===== src/rtl/led_fade_pwm_if.sv =====
// led_fade_pwm_if: control/status bundle between the LED pattern state machine
// and the LED fade/PWM output stage.
//   enable     : run fading and LED drive (0 = frozen and dark)
//   pattern_in : per-LED on/off request
//   max_level  : brightness target for LEDs that are requested on
//   LED        : registered PWM drive to the board LEDs
//   busy       : registered, 1 while any channel is still fading
// master drives the requests, slave is the fade/PWM block.
interface led_fade_pwm_if;
    logic       enable;
    logic [7:0] pattern_in;
    logic [7:0] max_level;
    logic [7:0] LED;
    logic       busy;

    modport master (
        output enable,
        output pattern_in,
        output max_level,
        input  LED,
        input  busy
    );

    modport slave (
        input  enable,
        input  pattern_in,
        input  max_level,
        output LED,
        output busy
    );
endinterface


===== src/rtl/led_fade_pwm.sv =====
// led_fade_pwm: drives eight LEDs by PWM, ramping each LED's brightness linearly
// toward its on/off target so pattern changes show up as smooth fades.
// All state runs on CLOCK_50; the ramp rate comes from a clock-enable divider.
//   CLOCK_50 : system clock, rising edge
//   RESET_N  : asynchronous active-low reset
//   bus      : slave side of led_fade_pwm_if (enable, pattern_in, max_level in;
//              LED, busy out)
// Parameters:
//   RAMP_DIV : CLOCK_50 cycles per ramp tick (>= 2)
//   STEP     : level change per ramp tick (1..255)
module led_fade_pwm #(
    parameter int unsigned RAMP_DIV = 48828,
    parameter int unsigned STEP     = 1
) (
    input logic           CLOCK_50,
    input logic           RESET_N,
    led_fade_pwm_if.slave bus
);

    localparam int unsigned     DivW    = $clog2(RAMP_DIV);
    localparam logic [DivW-1:0] DivLast = DivW'(RAMP_DIV - 1);
    localparam logic [8:0]      Step9   = 9'(STEP);

    logic [DivW-1:0] div_cnt_q, div_cnt_d;
    logic [7:0]      pwm_cnt_q;
    logic [7:0]      level_q  [8];
    logic [7:0]      level_d  [8];
    logic [7:0]      target_q [8];
    logic [7:0]      target_d [8];
    logic [7:0]      led_q, led_d;
    logic            busy_q, busy_d;
    logic            tick;
    logic [8:0]      up_sum   [8];
    logic [8:0]      dn_diff  [8];

    always_comb begin
        tick      = bus.enable && (div_cnt_q == DivLast);
        div_cnt_d = div_cnt_q;
        if (bus.enable) begin
            div_cnt_d = tick ? '0 : div_cnt_q + DivW'(1);
        end

        led_d  = '0;
        busy_d = 1'b0;
        for (int i = 0; i < 8; i++) begin
            target_d[i] = bus.pattern_in[i] ? bus.max_level : 8'h00;
            led_d[i]    = bus.enable && (level_q[i] > pwm_cnt_q);
            busy_d      = busy_d | (level_q[i] != target_q[i]);

            // 9-bit arithmetic: carry/borrow in bit 8 means overshoot, clamp to target.
            up_sum[i]  = {1'b0, level_q[i]} + Step9;
            dn_diff[i] = {1'b0, level_q[i]} - Step9;

            level_d[i] = level_q[i];
            if (tick) begin
                if (level_q[i] < target_q[i]) begin
                    level_d[i] = (up_sum[i] > {1'b0, target_q[i]}) ? target_q[i]
                                                                    : up_sum[i][7:0];
                end else if (level_q[i] > target_q[i]) begin
                    level_d[i] = (dn_diff[i][8] || (dn_diff[i][7:0] < target_q[i]))
                                 ? target_q[i] : dn_diff[i][7:0];
                end
            end
        end
    end

    always_ff @(posedge CLOCK_50 or negedge RESET_N) begin
        if (!RESET_N) begin
            div_cnt_q <= '0;
            pwm_cnt_q <= 8'h00;
            led_q     <= 8'h00;
            busy_q    <= 1'b0;
            for (int i = 0; i < 8; i++) begin
                level_q[i]  <= 8'h00;
                target_q[i] <= 8'h00;
            end
        end else begin
            div_cnt_q <= div_cnt_d;
            // Free-running regardless of enable so the PWM period never stretches.
            pwm_cnt_q <= pwm_cnt_q + 8'd1;
            led_q     <= led_d;
            busy_q    <= busy_d;
            for (int i = 0; i < 8; i++) begin
                level_q[i]  <= level_d[i];
                target_q[i] <= target_d[i];
            end
        end
    end

    assign bus.LED  = led_q;
    assign bus.busy = busy_q;

endmodule


===== src/flat_wrapper.sv =====
// flat-port wrapper written by rule: the top's interface ports become plain ports
module led_fade_pwm_flat 
#(
    parameter int unsigned RAMP_DIV = 48828,
    parameter int unsigned STEP     = 1
)
  (CLOCK_50, RESET_N, bus_enable, bus_pattern_in, bus_max_level, bus_LED, bus_busy);
  led_fade_pwm_if bus_i ();
  input logic CLOCK_50;
  input logic RESET_N;
  input wire logic [$bits(bus_i.enable)-1:0] bus_enable;
  input wire logic [$bits(bus_i.pattern_in)-1:0] bus_pattern_in;
  input wire logic [$bits(bus_i.max_level)-1:0] bus_max_level;
  output wire logic [$bits(bus_i.LED)-1:0] bus_LED;
  output wire logic [$bits(bus_i.busy)-1:0] bus_busy;
  assign bus_i.enable = bus_enable;
  assign bus_i.pattern_in = bus_pattern_in;
  assign bus_i.max_level = bus_max_level;
  assign bus_LED = bus_i.LED;
  assign bus_busy = bus_i.busy;
  led_fade_pwm #(.RAMP_DIV(RAMP_DIV), .STEP(STEP)) u_core (.CLOCK_50(CLOCK_50), .RESET_N(RESET_N), .bus(bus_i));
endmodule

===== config.mk =====
export PLATFORM = ihp-sg13g2
export DESIGN_NAME = led_fade_pwm_flat
export DESIGN_NICKNAME = d
export VERILOG_FILES = /design/src/rtl/led_fade_pwm_if.sv /design/src/rtl/led_fade_pwm.sv /design/src/flat_wrapper.sv
export SDC_FILE = /design/constraint.sdc
export NUM_CORES = 1
export LEC_CHECK = 0
export ABC_AREA = 1
export BUFFER_PORTS_ARGS = -buffer_cell sg13g2_buf_2
export CORE_MARGIN = 24
export CORE_UTILIZATION = 31
export DETAILED_ROUTE_END_ITERATION = 10
export PLACE_DENSITY_LB_ADDON = 0.3
export SLEW_MARGIN = 20
export SYNTH_ARGS = -nofsm -noshare
export SYNTH_HDL_FRONTEND = slang
export SYNTH_SLANG_ARGS = --single-unit

===== constraint.sdc =====
create_clock -name CLOCK_50 -period 2 [get_ports CLOCK_50]
set_input_delay 0.5 -clock CLOCK_50 [delete_from_list [all_inputs] [get_ports CLOCK_50]]
set_output_delay 0.5 -clock CLOCK_50 [all_outputs]
set_load 0.03 [all_outputs]

==> results of run 1 <==
placed cells by master (no fill, tap or decap), types with 10 or more instances in the layout:
cell / count
nor2b_1: 30
buf_16: 16
a221oi_1: 11
buf_8: 36
nand2_1: 508
nand3_1: 151
inv_2: 13
o21ai_1: 49
nand3b_1: 10
nand2b_1: 36
nand2_2: 35
dfrbpq_1: 157
inv_1: 244
nor2_1: 241
a22oi_1: 42
nor4_1: 17
xor2_1: 12
nor3_1: 26
a21oi_1: 116
nor2_2: 21
buf_1: 99
nand4_1: 24
xnor2_1: 72
buf_2: 45
repair_timing:
item	in CTS	in global routing
setup buffers	0	24
endpoints found under the hold margin	0	0
endpoints found under the setup margin	4	31
resized for setup	1	11
pin swaps	0	14
cell type report:
| class | instances | area, um^2 |
|---|---|---|
| fillers | 5152 | 50500 |
| inverters | 256 | 1420 |
| repair buffers | 147 | 1200 |
| multi-input cells | 1416 | 12400 |
| clock inverters | 1 | 5.44 |
| flip-flops and latches | 161 | 7890 |
| clock buffers | 49 | 1500 |
where the power goes:
part           internal, mW  switching, mW  total [mW]
registers              4.48         0.0764        4.56
logic                 0.178          0.330       0.508
clock network          2.38           1.14        3.52
total                  7.03           1.55        8.59
logic make-up (layout without fill, tap and decap cells):
group	count (synthesis)	count (layout)	synth area share
XOR/XNOR	84	84	0.0519
buffers and inverters	422	453	0.140
flip-flops	161	161	0.335
AND/OR/NAND/NOR	1111	1111	0.381
AO/OA/AOI/OAI	221	221	0.0916
worst max path at each step:
| stage | start | end | slack (ns) | depth (start not counted) |
|---|---|---|---|---|
| after floorplan | u_core.level_q[33] | u_core.level_q[39] | 0.35 | 21 |
| after global placement | u_core.level_q[34] | u_core.bus.busy | -0.02 | 12 |
| after detailed placement | u_core.level_q[34] | u_core.level_q[39] | -0.005 | 13 |
| after CTS | u_core.level_q[34] | u_core.level_q[39] | 0.05 | 15 |
| after global routing | u_core.level_q[35] | u_core.level_q[37] | -0.01 | 16 |
| final | u_core.level_q[32] | u_core.level_q[39] | 0.18 | 15 |
sequential cells by signal, indices dropped and copies added (netlist names):
register / count
u_core.div_cnt_q: 16
u_core.pwm_cnt_q: 8
u_core.bus.LED: 8
u_core.bus.busy: 1
u_core.level_q: 64
u_core.target_q: 64
metrics by stage:
stage          hold slack [ns]  setup WS (ns)  cells
3_5_place_dp             0.277       -0.00462   1956
2_1_floorplan            0.260          0.347   1999
6_report                 0.284          0.184   2030
5_1_grt                  0.285       -0.00967   2030
3_3_place_gp             0.276        -0.0222   1956
4_1_cts                  0.285         0.0478   2006
critical path: cells and delay by family (launching register included):
| kind | cells | cell delay [ns] |
|---|---|---|
| flops | 1 | 0.21 |
| compound gates | 1 | 0.09 |
| simple gates | 13 | 1.27 |
| buf+inv | 1 | 0.14 |
per-layer routing:
layer,up-vias,routed length (um),track usage
Metal1,6403,-,-
Metal2,5500,25600,0.153
Metal3,292,23800,0.109
Metal4,2,2110,0.00143
Metal5,-,11,0
==> reports/metrics.yaml, run 1 <==
fin_util: 0.326
die_y_um: 323
avgSynthCellArea_um2: 11.8
hold_path.class: "flip-flop to flip-flop"
portBuffers: 27
crit_path_start_kind: "flip-flop"
synth_most_common_cell: "nand2_1"
tns_ns: 0
end_kind: "flip-flop"
powerDensity_mw_per_mm2: 352
violations: "fanout limit"
dp_hpwl_um: 38900
start_util: 0.314
path_cells: "buf_1 > nor3_2 > nand3_1 > nand2_1 > nand2_1 > a21oi_1 > nand2_1 > nand2_1 > nand2_1 > nand2_2 > nand2_2 > nand2_2 > nand2_1 > nor2_1 > nor2_1"
yosys_warnings: 1
crit_type: "flip-flop to flip-flop"
hold_violations: 0
netlist_area_mm2: 0.0235
clockBufferDepth: 3
clock_skew_ns: 0.0110
synth_common_cells: "nand2_1, inv_1, nor2_1, dfrbpq_1, nand3_1"
hp-start: "u_core.div_cnt_q[14]"
cts_tree: "done"
numCtsBuffers: 49
core_region_area_mm2: 0.0749
vdd_drop_max_mv: 23.1
path_max_fanout: 8
syn_inst: 1999
slew_violations: 0
grt_pass1_wl_um: 79500
stdcell_area_mm2: 0.0244
path_common_cell: "nand2_1"
gp_congestion: 0.461
cp_data_required_time_ns: 2.26
dpl-instance-area_mm2: 0.0226
timing.final.crit_share: 0.908
grt_max_degree: 17
clkTransAtPathRegs_ns: 0.03
diodes: 0
drc: 0
period_needed_ns: 1.82
finalSetupViolCount: 0
rows: 72
antenna_violating_nets_post_route: 0
grt_pass1_vias: 11900
synth_cell_types: 31
worstMarginPinSlew_ns: 0.349
cp_slowest_stage_delay_ns: 0.21
vias_per_cell: 6.01
slew-limit-headroom: 0.861
antenna_found_initial: 0
max_freq_mhz: 551
yosys.area.top_type_share: 0.335
p_leak_nw: 3220
area_growth_syn_to_layout_pct: 3.63
ys_ff_latch: 161
fanout_violations: 1
drive_above_1_share: 0.0887
vias: 12200
drv_cap: 0
h-tree-depth: 5
total_power_mw: 8.59
hold_depth: 1
synth-main-ff-cell: "dfrbpq_1"
yosysSeqAreaShare: 0.335
ff2ff_path_depth: 15
arrival_ns: 2.08
io_pins: 28
wl_per_cell_um: 25.4
taps: 0
grt.total_usage: 0.0649
cts-root-buf: "buf_8"
die_w_um: 323
dieArea_mm2: 0.105
nets: 2050
cpMaxStageDelayCell: "dfrbpq_1"
r2r_end: "u_core.level_q[39]"
reg2reg_from: "u_core.level_q[32]"
yosys.area.top_type: "dfrbpq_1"
wl_um: 51500
hold_end: "u_core.div_cnt_q[14]"
insertion_delay_ns: 0.38
status: "complete, but fails checks"
first_iter_violations: 716
overflow: 0
drtPass1Iterations: 4
r2r_setup_slack_ns: 0.18
clock_sinks: 161
ctsHoldBuffers: 0
syn_nets: 2018
synth_area_leaders: "dfrbpq_1, nand2_1, nor2_1"
No activity file was read; power rests on OpenSTA's default activity.
==> inputs of run 2 (changes only) <==
- CORE_MARGIN: 24 -> 20
==> reports/metrics.yaml, run 2 (synthesis results as in run 1) <==
fanout_violations: 1
status: "complete, but fails checks"
finalSetupViolCount: 0
hold_violations: 0
core_region_area_mm2: 0.0749
hold_path.class: "flip-flop to flip-flop"
clkPwrFrac: 0.409
dp_hpwl_um: 39100
clock_skew_ns: 0.0140
dpl-instance-area_mm2: 0.0227
clockBufferDepth: 3
dieArea_mm2: 0.0995
timing.final.crit_share: 0.925
crit_path_start_kind: "flip-flop"
die_w_um: 315
crit_type: "flip-flop to flip-flop"
cts-root-buf: "buf_8"
path_max_fanout: 8
start_util: 0.314
holdWs_ns: 0.281
hp-start: "u_core.div_cnt_q[14]"
h-tree-depth: 5
antenna_found_initial: 0
largestRegisters: "u_core.level_q: 64 flops, u_core.target_q: 64 flops, u_core.div_cnt_q: 16 flops"
cts_tree: "done"
stdcell_area_mm2: 0.0243
grt_pass1_vias: 11800
gp_congestion: 0.471
slew_violations: 0
first_iter_violations: 764
area_growth_syn_to_layout_pct: 3.43
routed.top_layer: "Metal5"
grt_pass1_wl_um: 79500
drv_cap: 0
reg2reg_from: "u_core.level_q[34]"
startpoint: "u_core.level_q[34]"
internal-power_mw: 7.03
worstMarginPinSlew_ns: 0.345
drtPass1Iterations: 5
p_leak_nw: 3240
clock_sinks: 161
antenna_violating_nets_post_route: 0
nets: 2047
drive_above_1_share: 0.0834
slew-limit-headroom: 0.863
die_y_um: 315
powerDensity_mw_per_mm2: 353
wl_um: 51400
rows: 72
wl_metal4_um: 2270
end_kind: "flip-flop"
overflow: 0
grt.total_usage: 0.0679
vias: 12300
wl_metal2_um: 26200
taps: 0
violations: "fanout limit"
period_needed_ns: 1.85
portBuffers: 27
metal3WireLength_um: 22900
numCtsBuffers: 49
clkTransAtPathRegs_ns: 0.03
vias_per_cell: 6.05
final_common_cell: "nand2_1"
arrival_ns: 2.11
drc: 0
wl_per_cell_um: 25.3
io_pins: 28
cp_data_required_time_ns: 2.26
switching_power_mw: 1.54
p_sw_frac: 0.180
sequentialPowerShare: 0.531
pwr-share-comb: 0.060
mostFrequentLayoutCells: "nand2_1, inv_1, nor2_1"
max_freq_mhz: 541
vdd_drop_max_mv: 14.1
grt_max_degree: 17
diodes: 0
insertion_delay_ns: 0.39
ctsHoldBuffers: 0
[run 2: what timing repair did]
action | in CTS | in global routing
gates resized for setup | 0 | 8
setup buffers | 0 | 10
hold endpoints to repair | 0 | 0
setup endpoints to repair | 0 | 31
[run 2: worst max-delay path, stage by stage (launching register included)]
cell      delay [ns]
dfrbpq_1        0.24
nand3_1         0.15
nor2_2          0.14
nand3_1         0.14
nor2_1          0.08
nand2_1         0.09
nand2_2         0.05
nor2_1          0.05
nor2_1          0.09
nand2_2         0.08
nand2_2         0.08
nand2_2         0.16
nand2_2         0.12
nand3_1         0.10
nor2_1          0.10
nor2_1          0.05
[run 2: worst paths after layout]
check | end | slack, ns | cells past startpoint
setup / recovery | u_core.level_q[35] | 0.15 | 15
hold / removal | u_core.div_cnt_q[14] | 0.28 | 1
setup reg to reg | u_core.level_q[35] | 0.15 | 15
hold reg to reg | u_core.div_cnt_q[14] | 0.28 | 1
max in group asynchronous | u_core.level_q[41] | 1.05 | 3
min in group asynchronous | u_core.level_q[35] | 0.45 | 1
[run 2: layer usage]
metal	up-vias	track usage
Metal1	6404	-
Metal2	5539	0.165
Metal3	323	0.110
Metal4	4	0.00159
Metal5	-	0
[run 2: layout make-up]
class,instances,area [um^2]
clock inverters,1,5.44
clock buffers,49,1500
repair buffers,144,1160
inverters,256,1420
flip-flops and latches,161,7890
multi-input cells,1416,12300
fillers,5093,50500
[run 2: power groups by stage]
stage	Sequential (mW)	Combinational, mW	Clock [mW]
3_5_place_dp	4.59	0.509	0
3_3_place_gp	4.59	0.503	0
5_1_grt	4.56	0.579	3.71
4_1_cts	4.55	0.511	3.55
2_1_floorplan	4.55	0.386	0
6_report	4.55	0.510	3.51
[run 2: through the flow]
step	utilization	power [mW]	TNS [ns]	std cells	setup WS, ns
floorplan	-	4.94	0	1999	0.347
CTS	0.324	8.62	0	2017	0.0782
global placement	0.303	5.09	0	1967	0.105
global route	0.325	8.85	-0.0101	2027	-0.00594
detailed placement	0.303	5.10	0	1967	0.0994
finish	0.325	8.58	0	2027	0.150
